--- src/rtl/seq_mult_6bit.sv ---
// Sequential unsigned shift-and-add multiplier. It time-shares an external WIDTH-bit ripple adder
// and handles one partial product per clock, with a start/busy/done handshake to the controller.
module seq_mult_6bit #(
   parameter int unsigned WIDTH = 6
) (
   input  logic                 clk,
   input  logic                 rst,
   input  logic                 start,
   input  logic [WIDTH-1:0]     mcand,
   input  logic [WIDTH-1:0]     mplier,
   output logic                 busy,
   output logic                 done,
   output logic [2*WIDTH-1:0]   product,
   output logic [WIDTH-1:0]     add_a,
   output logic [WIDTH-1:0]     add_b,
   output logic                 add_cin,
   input  logic [WIDTH-1:0]     add_s,
   input  logic                 add_cout
);

   localparam int unsigned CNT_W = 3;
   localparam logic [CNT_W-1:0] LAST_ITER = CNT_W'(WIDTH - 1);

   typedef enum logic [1:0] {
      IDLE = 2'd0,
      RUN  = 2'd1,
      DONE = 2'd2
   } state_t;

   state_t              state, state_nxt;
   logic [WIDTH-1:0]    acc, acc_nxt;
   logic [WIDTH-1:0]    mq, mq_nxt;
   logic [WIDTH-1:0]    mc, mc_nxt;
   logic [CNT_W-1:0]    cnt, cnt_nxt;
   logic                busy_nxt, done_nxt;

   // State register
   always_ff @(posedge clk) begin
      if (rst) state <= IDLE;
      else     state <= state_nxt;
   end

   // Next-state logic
   always_comb begin
      state_nxt = state;
      case (state)
         IDLE:    if (start) state_nxt = RUN;
         RUN:     if (cnt == LAST_ITER) state_nxt = DONE;
         DONE:    state_nxt = IDLE;
         default: state_nxt = IDLE;
      endcase
   end

   // Datapath next values, flag next values and adder drive
   always_comb begin
      acc_nxt  = acc;
      mq_nxt   = mq;
      mc_nxt   = mc;
      cnt_nxt  = cnt;
      busy_nxt = (state_nxt != IDLE);
      done_nxt = (state_nxt == DONE);
      add_a    = '0;
      add_b    = '0;
      add_cin  = 1'b0;
      case (state)
         IDLE: begin
            if (start) begin
               mc_nxt  = mcand;
               mq_nxt  = mplier;
               acc_nxt = '0;
               cnt_nxt = '0;
            end
         end
         RUN: begin
            add_a   = acc;
            add_b   = mq[0] ? mc : '0;
            // {cout,s,mq} shifted right one place: the carry lands in the top bit of acc
            acc_nxt = {add_cout, add_s[WIDTH-1:1]};
            mq_nxt  = {add_s[0], mq[WIDTH-1:1]};
            cnt_nxt = cnt + CNT_W'(1);
         end
         default: ;
      endcase
   end

   // Datapath and registered handshake flags
   always_ff @(posedge clk) begin
      if (rst) begin
         acc  <= '0;
         mq   <= '0;
         mc   <= '0;
         cnt  <= '0;
         busy <= 1'b0;
         done <= 1'b0;
      end else begin
         acc  <= acc_nxt;
         mq   <= mq_nxt;
         mc   <= mc_nxt;
         cnt  <= cnt_nxt;
         busy <= busy_nxt;
         done <= done_nxt;
      end
   end

   assign product = {acc, mq};

endmodule
--- config.mk ---
export PLATFORM = ihp-sg13g2
export DESIGN_NAME = seq_mult_6bit
export DESIGN_NICKNAME = d
export VERILOG_FILES = /design/src/rtl/seq_mult_6bit.sv
export SDC_FILE = /design/constraint.sdc
export NUM_CORES = 1
export LEC_CHECK = 0
export ABC_AREA = 1
export BUFFER_PORTS_ARGS = -buffer_cell sg13g2_buf_2
export CAP_MARGIN = 0
export CORE_UTILIZATION = 40
export CTS_CLUSTER_SIZE = 6
export DETAILED_ROUTE_END_ITERATION = 12
export PLACE_DENSITY = 0.67
export SYNTH_ARGS = -nofsm -noshare
export SYNTH_HDL_FRONTEND = slang
export SYNTH_SLANG_ARGS = --single-unit
--- constraint.sdc ---
create_clock -name clk -period 0.8 [get_ports clk]
set_input_delay 0.16 -clock clk [delete_from_list [all_inputs] [get_ports clk]]
set_output_delay 0.16 -clock clk [all_outputs]
set_load 0.03 [all_outputs]
# Yosys cells after proc, flatten, opt, wreduce, memory -nomap -nowiden
# Cells that the tools add are included.
# Widths: inputs -> output; s select.
dict set report word_totals {
  register_bits 25
  in_bits 22
  output_inout_bits 27
  wordCells 29
}
dict set report op_classes {
  add_sub_neg 1
  eq_ne 4
  muxes 12
  reduce_logical 5
}
# op n
set op_table {}
lappend op_table {{$mux 6} 5}
lappend op_table {{$pmux 6 s2} 2}
lappend op_table {{$pmux 3 s2} 1}
lappend op_table {{$mux 2} 2}
lappend op_table {{$pmux 2 s2} 1}
lappend op_table {{$reduce_and 2->1} 2}
lappend op_table {{$reduce_bool 2->1} 2}
lappend op_table {{$add 3x1->3 const B} 1}
lappend op_table {{$eq 3x3->1 const B} 1}
lappend op_table {{$mux 3} 1}
lappend op_table {{$eq 2x1->1 const B} 1}
lappend op_table {{$eq 2x2->1 const B} 1}
lappend op_table {{$logic_not 2->1} 1}
lappend op_table {{$ne 2x2->1 const B} 1}

# Logic depth before layout (Yosys ltp)
# Gate-level depths: netlist of the first run.
dict set report depth {
  ltp_word 4
  mapped_depth 6
  depth_no_buf 6
}

# Worst setup path after synthesis of the first run
# OpenSTA, ideal clock, no wires.
dict set report synth_path {
  kind {reg-to-output}
  start {register state[1]}
  end {output port add_b[0]}
  arrival_time_ps 795
  t_required_ps 640
  slack_ps -155
  path_stages_with_launch 4
  n_path_buf 0
  path_cell_list {dfrbpq_1 nor2_2 nand2_1 nor2b_1}
}
dict set report synth_between {
  elab_chain_cells 2
}
# item line
set synth_lines {}
lappend synth_lines {{start: declaration} 30} ;# state_t state, state_nxt;
lappend synth_lines {{start signal: assignment} 40} ;# else state <= state_nxt;
lappend synth_lines {{$eq 2x1->1} 65} ;# case (state)
lappend synth_lines {{$mux 6} 65}
lappend synth_lines {{end: declaration} 15} ;# output logic [WIDTH-1:0] add_b,
# Every way passes these cells.

# Worst setup path after layout of the first run
dict set report layout_path {
  start {register state[0]}
  end {output port add_b[0]}
}
# The elaborated chain is that of the path after synthesis.

==> results of run 1 <==
power groups by stage:
stage | sequential (W) | combinational (W) | clock, W
after global routing | 0.00174 | 0.000463 | 0.000600
after floorplan | 0.00178 | 0.000157 | 0
final | 0.00174 | 0.000428 | 0.000542
after detailed placement | 0.00176 | 0.000311 | 0
after CTS | 0.00173 | 0.000332 | 0.000550
after global placement | 0.00175 | 0.000306 | 0
cell usage after synthesis (all sizes together):
library cell and number:
inv 17, tiehi 1, nor2b 13, nor3 1
o21ai 20, nor2 24, tielo 1, nand2 12
dfrbpq 24, a21oi 13, nand3 8, buf 4
nand3b 1
worst register-to-register path: cells and delay by family (launching register included):
| kind | cells | stage delay [ns] |
|---|---|---|
| simple gates | 2 | 0.17 |
| compound gates | 1 | 0.12 |
| buf+inv | 5 | 0.34 |
| flops | 1 | 0.20 |
state kept, by name (all words and copies together), names as in the netlist:
register / flops
state: 2
acc: 6
busy: 1
cnt: 3
mc: 6
mq: 6
per-stage QoR:
step,total power [W],utilization
floorplan,0.00194,-
global placement,0.00206,0.552
detailed placement,0.00207,0.552
CTS,0.00262,0.598
global route,0.00280,0.662
finish,0.00271,0.662
final cells by class:
class                      count  area [um2]  share of cell area
multi-input combinational     92         891               0.257
sequential                    24        1180               0.340
timing repair buffer          77        1010               0.290
tie                           25         181              0.0523
inverter                      17         114              0.0330
clock buffer                   8        94.3              0.0272
worst min-delay path by stage:
stage,startpoint,end,cells after the start
5_1_grt,add_s[4],acc[3]$_SDFFE_PP0P_,3
6_report,add_s[1],acc[0]$_SDFFE_PP0P_,3
3_5_place_dp,acc[3]$_SDFFE_PP0P_,acc[3]$_SDFFE_PP0P_,2
3_3_place_gp,acc[1]$_SDFFE_PP0P_,acc[1]$_SDFFE_PP0P_,2
4_1_cts,add_s[4],acc[3]$_SDFFE_PP0P_,3
2_1_floorplan,rst,mq[5]$_SDFFE_PP0P_,1
kinds of logic (layout without fill, tap and decap cells):
logic type / Yosys count / count (layout) / synth area share
AOI/OAI and AO/OA: 33 / 33 / 0.144
DFF: 24 / 24 / 0.544
and+or+nand+nor: 59 / 59 / 0.231
other: 2 / 25 / 0.00672
buffers and inverters: 21 / 102 / 0.0747
per-layer routing:
layer   track usage  vias up  routed length (um)
Metal1            -      643                   -
Metal4      0.00122        0                  65
Metal3       0.0692       11                1600
Metal2        0.169      470                3140
Metal5            0        -                   0
layout by cell type (no fill, tap or decap):
cell	synthesis	routed
nor2_2	2	6
a21oi_2	2	7
buf_2	1	46
nor2b_1	13	6
nor3_2	0	1
dfrbpq_2	0	2
buf_16	0	4
nor2b_2	0	7
inv_2	2	2
nand3b_1	1	1
a21oi_1	11	6
nand2_1	7	5
tiehi	1	24
buf_8	1	13
inv_8	1	1
buf_1	2	17
dfrbpq_1	24	22
buf_4	0	5
tielo	1	1
inv_1	13	13
o21ai_1	20	20
nand3_1	8	8
nor2_1	22	18
inv_4	1	1
nand2_2	5	7
repair_timing:
item,4_1_cts,5_1_grt
endpoints found under the setup margin,25,35
hold buffers,0,0
pin swaps,3,7
gates resized for setup,19,32
gates cloned,0,0
setup buffers,3,9
==> impl_metrics.tcl, run 1 <==
set metrics [dict create \
    h-tree-depth 2 \
    worstSetupPathType "reg -> out" \
    fin_crit_ns 0.987 \
    cpPeakStageDelay_ns 0.20 \
    critical_path.startpoint "state[0]$_SDFF_PP0_" \
    cp.required_ns 0.64 \
    cap_violations 0 \
    path_delay_family "simple AND/OR/NAND/NOR gates" \
    antenna_cells 0 \
    clk_path_buf_depth 2 \
    n_fill_cell 269 \
    critPathArrivalTime_ns 0.83 \
    vias 1124 \
    setup_ws_ns -0.187 \
    cts_tree "built" \
    power_frac_seq 0.641 \
    holdWs_ns 0.140 \
    reg2reg_to "acc[1]$_SDFFE_PP0P_" \
    reg2reg_depth 8 \
    postRouteWirelength_mm 4.81 \
    switching_share 0.189 \
    placedCellCount 223 \
    port_buffers 47 \
    critPathCapture "add_b[0]" \
    setup_tns_ns -4.02 \
    yosysTopAreaCell "dfrbpq_1" \
    post_route_cells_drive_above_1_share 0.420 \
    areaGrowthSynthToFinish_pct 60.5 \
    slew_viol_final 0 \
    hold_class "in -> reg" \
    ys_warn_count 1 \
    p_switching_w 0.000510 \
    ys_ff_latch 24 \
    grt_max_degree 9 \
    tightestPinTransition_ns 0.139 \
    setup_viol 30 \
    rsz0062_at_grt "true" \
    drv_fanout 0 \
    fmax_ghz 1.01 \
    end_kind "output port" \
    cts_buffers 5 \
    ys_types 21 \
    grt_usage 0.0562 \
    drtIter0Drc 86 \
    via_per_inst 4.63 \
    start_util 0.412 \
    reg2reg_slack_ns -0.16 \
    drcViolationCount 0 \
    gr-total-overflow 0 \
    syn_area_per_cell_um2 15.5 \
    wire_per_inst_um 19.8 \
    final-hold-violation-count 0 \
    cts_sinks 24 \
    instances_no_fill 243 \
    n_tap_cell 0 \
    comb_power_share 0.158 \
    die_h_um 109 \
    slew_headroom 0.945 \
    place.gp.congestion 0.501 \
    netlist_top_cells_area "dfrbpq_1 54%, o21ai_1 8.4%, nor2_1 7.4%" \
    insertion_delay_ns 0.19 \
    leakagePower_nw 139 \
    synth_seq_area_share 0.544 \
    first_pass_iters 4 \
    fin_crit_sh 1.23 \
    io_pins 49 \
    grt_pass1_vias 1131 \
    pwr-share-clk 0.200 \
    clockRootBuffer "buf_4" \
    cp.buffers_inverters 2 \
    dpl_cell_area_mm2 0.00289 \
    cp_max_fo 6 \
    start_kind "flip-flop" \
    dp_hpwl_mm 3.67 \
    synthCells 139 \
    crit_cells 5 \
    fin_area_mm2 0.00347 \
    crit_chain "inv_2 > nor2_2 > nand2_2 > nor2b_2 > buf_8" \
    r2r-start "state[0]$_SDFF_PP0_" \
    violations "setup timing" \
    clkTransAtPathRegs_ns 0.05 \
    place_ws_ns -0.0487 \
    yosys.area.top_type_share 0.544 \
    postRouteAntennaNets 0 \
    slowest_stage "dfrbpq_2" \
    fp.dieArea_mm2 0.0118 \
    power_density_mw_per_mm2 780 \
    nets 264 \
    outcome "finished, violations left" \
    grt_pass1_wl_mm 7.25 \
    fin_skew_ns 0.00358 \
    std_cell_rows 19 \
    synth_area_mm2 0.00216 \
    internal-power_w 0.00219 \
    core-area_mm2 0.00524 \
    antenna_found_initial 0 \
    die_w_um 109 \
    vdd_drop_max_mv 7.60 \
]
(Power assumes the default switching activity.)
==> run 2: changes to the inputs <==
ABC_AREA = default   (was 1)
CTS_CLUSTER_DIAMETER = 60   (was default)
PLACE_DENSITY = 0.66   (was 0.67)
==> impl_metrics.tcl, run 2 <==
set metrics [dict create \
    grt_max_degree 9 \
    r2r-start "state[1]$_SDFF_PP0_" \
    postRouteAntennaNets 0 \
    whs_path_depth 2 \
    setup_viol 35 \
    insertion_delay_ns 0.19 \
    fin_skew_ns 0.00371 \
    dominantRegCellSynth "dfrbpq_1" \
    tightestPinTransition_ns 0.169 \
    port_buffers 47 \
    cpPeakStageDelay_ns 0.19 \
    yosys.area.top_type_share 0.532 \
    holdPathEnd "cnt[2]$_SDFFE_PP0P_" \
    reg2reg_slack_ns -0.18 \
    slew_viol_final 0 \
    fp.dieArea_mm2 0.0120 \
    areaGrowthSynthToFinish_pct 43.5 \
    cts_hold_buffers 0 \
    die_h_um 109 \
    path_delay_family "simple AND/OR/NAND/NOR gates" \
    first_pass_iters 4 \
    h-tree-depth 2 \
    cts_buffers 5 \
    place.gp.congestion 0.511 \
    dpl_cell_area_mm2 0.00287 \
    clockRootBuffer "buf_4" \
    wire_per_inst_um 20.0 \
    fin_area_mm2 0.00317 \
    leakagePower_nw 153 \
    post_route_cells_drive_above_1_share 0.436 \
    reg_top3 "acc: 6 flops, mc: 6 flops, mq: 6 flops" \
    crit_chain "nor2b_2 > and2_2 > and2_2 > buf_8" \
    fin_crit_sh 1.25 \
    ys_warn_count 1 \
    yosysTopAreaCell "dfrbpq_1" \
    drv_fanout 0 \
    reg2reg_to "mc[2]$_SDFFE_PP0P_" \
    fin_crit_ns 1.00 \
    synth.most_common_cell "dfrbpq_1" \
    clk_path_buf_depth 2 \
    final-hold-violation-count 0 \
    slew_headroom 0.933 \
    vias 1051 \
    cts_tree "built" \
    drtIter0Drc 31 \
    synthCells 126 \
    gr-total-overflow 0 \
    cp.required_ns 0.64 \
    ys_ff_latch 24 \
    fmax_ghz 0.997 \
    antenna_found_initial 0 \
    postRouteWirelength_mm 4.39 \
    core-area_mm2 0.00531 \
    n_tap_cell 0 \
    final_cell_mix "44 x buf_2, 24 x tiehi, 22 x dfrbpq_1, 20 x buf_1, 16 x nor2_1" \
    slowest_stage "dfrbpq_2" \
    outcome "finished, violations left" \
    die_w_um 109 \
    syn_area_per_cell_um2 17.6 \
    critPathArrivalTime_ns 0.84 \
    layout_commonest_cell "buf_2" \
    violations "setup timing" \
    cts_sinks 24 \
    via_per_inst 4.78 \
    hold_class "in -> reg" \
    power_density_mw_per_mm2 812 \
    worstSetupPathType "reg -> out" \
    io_pins 49 \
    synth_area_mm2 0.00221 \
    crit_path_frequent_cell "and2_2" \
    rsz0062_at_grt "true" \
    placedCellCount 205 \
    reg2reg_depth 6 \
    start_util 0.417 \
    end_kind "output port" \
    hp-start "rst" \
    grt_pass1_vias 1115 \
    netlist_top_cells_area "dfrbpq_1 53%, nor2_1 6.9%, and2_1 5.7%" \
    grt_pass1_wl_mm 6.98 \
    start_kind "flip-flop" \
    n_fill_cell 306 \
    power_w 0.00258 \
    nets 242 \
    cp_max_fo 6 \
    vdd_drop_max_mv 9.00 \
    synth_common_cells "24 x dfrbpq_1, 21 x nor2_1, 14 x and2_1, 9 x a21oi_1, 9 x nand2_1" \
    antenna_cells 0 \
    setup_ws_ns -0.203 \
    std_cell_rows 19 \
    ys_types 24 \
    cp.buffers_inverters 1 \
    grt_usage 0.0526 \
    dp_hpwl_mm 3.61 \
    synth_seq_area_share 0.532 \
    instances_no_fill 220 \
    cap_violations 0 \
    clkTransAtPathRegs_ns 0.05 \
    drcViolationCount 0 \
]
## run 2: cell families after synthesis
logic type,synth area share
other,0.00656
muxes,0.0525
AOI/OAI and AO/OA,0.0992
DFF,0.532
buffers and inverters,0.0788
xor gates and xnor gates,0.00656
and+or+nand+nor,0.225
## run 2: area by class of cell
class	instances	area (um2)	share of cell area
multi-input cells	89	916	0.289
clock buffers	7	87.1	0.0274
repair buffers	74	804	0.253
inverters	1	5.44	0.00172
tie cells	25	181	0.0572
flip-flops and latches	24	1180	0.372
## run 2: worst register-to-register path: stages, from the launching register on
cell      delay (ns)
dfrbpq_2        0.19
buf_1           0.09
nand2b_2        0.16
buf_8           0.11
nor2_2          0.14
nand2_1         0.08
a21oi_1         0.07
## run 2: metal layers
| layer | GRT usage | part of all wire | routed length [um] |
|---|---|---|---|
| Metal4 | 0 | 0.0030 | 13 |
| Metal3 | 0.0737 | 0.37 | 1620 |
| Metal2 | 0.147 | 0.63 | 2750 |
| Metal5 | 0 | 0.0027 | 12 |
## run 2: per-stage QoR
stage,hold slack (ns),util,setup TNS [ns],setup WS [ns]
finish,0.124,0.598,-4.99,-0.203
global route,0.122,0.598,-7.39,-0.271
CTS,0.121,0.591,-5.08,-0.217
detailed placement,0.286,0.540,-1.08,-0.0641
global placement,0.278,0.540,-0.514,-0.0308
floorplan,0.266,-,-0.850,-0.0605
## run 2: how the worst max path moves through the flow
stage,start,endpoint,slack [ns],cells past startpoint
finish,state[0]$_SDFF_PP0_,add_b[3],-0.20,4
global route,state[0]$_SDFF_PP0_,add_b[3],-0.27,4
CTS,state[0]$_SDFF_PP0_,add_b[5],-0.22,4
detailed placement,state[0]$_SDFF_PP0_,add_a[4],-0.06,4
global placement,state[0]$_SDFF_PP0_,add_a[4],-0.03,4
floorplan,state[1]$_SDFF_PP0_,cnt[1]$_SDFFE_PP0P_,-0.06,6
## run 2: timing repair
action                     CTS  global route
gates cloned                 0             0
gates resized for setup     21             6
pin swaps                    5             4
setup buffers                7             1
setup endpoints to repair   30            36
## run 2: power breakdown
part | internal, W | switching [W] | total (W)
sequential | 0.00170 | 0.0000264 | 0.00172
combinational | 0.000163 | 0.000182 | 0.000345
clock | 0.000258 | 0.000251 | 0.000509
==> run 3: changes to the inputs <==
CELL_PAD_IN_SITES_DETAIL_PLACEMENT = 0   (was default)
CELL_PAD_IN_SITES_GLOBAL_PLACEMENT = 1   (was default)
CORE_UTILIZATION = 35   (was 40)
PLACE_DENSITY = 0.74   (was 0.66)
==> impl_metrics.tcl, run 3 (synthesis gave the netlist of run 2 again) <==
set metrics [dict create \
    outcome "finished, violations left" \
    violations "setup timing" \
    areaGrowthSynthToFinish_pct 50.0 \
    cts_hold_buffers 0 \
    die_h_um 114 \
    start_util 0.369 \
    drtIter0Drc 40 \
    wl_metal3_mm 2.07 \
    fin_crit_sh 1.29 \
    drcViolationCount 0 \
    fin_skew_ns 0.00381 \
    postRouteAntennaNets 0 \
    nets 239 \
    std_cell_rows 20 \
    slowest_stage "dfrbpq_2" \
    pwr-share-clk 0.201 \
    slew_viol_final 0 \
    antenna_found_initial 0 \
    dr_wl_metal4_um 7 \
    h-tree-depth 2 \
    postRouteWirelength_mm 4.71 \
    clockRootBuffer "buf_4" \
    fmax_ghz 0.968 \
    start_kind "flip-flop" \
    p_switching_w 0.000480 \
    grt_usage 0.0523 \
    fin_area_mm2 0.00332 \
    internal-power_w 0.00215 \
    setup_tns_ns -4.77 \
    place.gp.congestion 0.563 \
    crit_chain "nor2b_2 > buf_8 > buf_8 > and2_2 > buf_8" \
    grt_pass1_wl_mm 7.29 \
    hp-start "mcand[4]" \
    post_route_cells_drive_above_1_share 0.463 \
    holdWs_ns 0.137 \
    final_cell_mix "36 x buf_2, 24 x tiehi, 22 x dfrbpq_1, 17 x nor2_1" \
    wire_per_inst_um 21.6 \
    setup_ws_ns -0.233 \
    cts_tree "built" \
    grt_pass1_vias 1155 \
    tightestPinTransition_ns 0.177 \
    layout_commonest_cell "buf_2" \
    reg2reg_to "mc[0]$_SDFFE_PP0P_" \
    die_w_um 114 \
    setup_viol 34 \
    crit_path_frequent_cell "buf_8" \
    io_pins 49 \
    dpl_cell_area_mm2 0.00289 \
    reg2reg_slack_ns -0.14 \
    vias 1061 \
    via_per_inst 4.87 \
    place_ws_ns -0.0577 \
    antenna_cells 0 \
    comb_power_share 0.144 \
    worstSetupPathType "reg -> out" \
    holdPathEnd "mc[4]$_SDFFE_PP0P_" \
    cpPeakStageDelay_ns 0.19 \
    cp_max_fo 4 \
    vdd_drop_max_mv 4.56 \
    insertion_delay_ns 0.19 \
    dp_hpwl_mm 3.73 \
    cp.required_ns 0.64 \
    switching_share 0.182 \
    n_tap_cell 0 \
    reg2reg_depth 6 \
    end_kind "output port" \
    cts_sinks 24 \
    slew_headroom 0.930 \
    fin_crit_ns 1.03 \
    cts_buffers 5 \
    wl_metal2_mm 2.64 \
    cap_violations 0 \
    critPathArrivalTime_ns 0.87 \
    gr-total-overflow 0 \
    leakagePower_nw 193 \
    final-hold-violation-count 0 \
    dr.max_layer_used "Metal4" \
    grt_max_degree 8 \
    port_buffers 47 \
    whs_path_depth 3 \
    first_pass_iters 4 \
    r2r-start "state[1]$_SDFF_PP0_" \
    power_frac_seq 0.655 \
    core-area_mm2 0.00599 \
    hold_class "in -> reg" \
    clkTransAtPathRegs_ns 0.05 \
    rsz0062_at_grt "true" \
    reg_top3 "acc: 6 flops, mc: 6 flops, mq: 6 flops" \
    power_density_mw_per_mm2 794 \
    drv_fanout 0 \
    fp.dieArea_mm2 0.0131 \
    clk_path_buf_depth 2 \
    power_w 0.00263 \
]
-- run 3: cell types whose count changed in the layout (fill, tap and decap cells not counted), sizes merged --
| cell | before | now |
|---|---|---|
| buf | 81 | 79 |
-- run 3: worst max-delay path by stage --
stage                               end                 from
floorplan           cnt[1]$_SDFFE_PP0P_  state[1]$_SDFF_PP0_
global placement     mq[3]$_SDFFE_PP0P_  state[1]$_SDFF_PP0_
detailed placement   mq[3]$_SDFFE_PP0P_  state[1]$_SDFF_PP0_
CTS                            add_a[1]  state[0]$_SDFF_PP0_
global route                   add_b[0]  state[0]$_SDFF_PP0_
finish                         add_a[4]  state[0]$_SDFF_PP0_
-- run 3: layer usage --
layer / global-route usage / up-vias
Metal5: 0 / -
Metal4: 0 / 0
Metal3: 0.0810 / 2
Metal2: 0.134 / 467
Metal1: - / 592
-- run 3: metrics by stage --
| step | cells | util |
|---|---|---|
| 5_1_grt | 218 | 0.554 |
| 3_5_place_dp | 205 | 0.483 |
| 4_1_cts | 214 | 0.535 |
| 3_3_place_gp | 205 | 0.483 |
| 2_1_floorplan | 149 | - |
| 6_report | 218 | 0.554 |
-- run 3: cell type report --
type	count	area, um2
fill	340	2670
sequential	24	1180
multi-input combinational	89	940
timing repair buffer	71	916
tie	25	181
clock buffer	8	94.3
inverter	1	5.44
-- run 3: what timing repair did --
| action | 4_1_cts | 5_1_grt |
|---|---|---|
| hold endpoints to repair | 0 | 0 |
| resized for setup | 32 | 12 |
| endpoints found under the setup margin | 33 | 36 |
| setup buffers | 1 | 4 |
| pin swaps | 1 | 7 |
-- run 3: critical path, delay by kind of cell, from the launching register on --
kind	cells	cell delay [ns]
AND/OR/NAND/NOR	2	0.24
buffers and inverters	3	0.26
flip-flops	1	0.19
-- run 3: power by group through the flow --
stage,registers [W],logic (W),clock network [W]
2_1_floorplan,0.00178,0.000184,0
3_5_place_dp,0.00175,0.000326,0
6_report,0.00172,0.000379,0.000531
5_1_grt,0.00173,0.000409,0.000604
4_1_cts,0.00172,0.000350,0.000547
3_3_place_gp,0.00174,0.000320,0
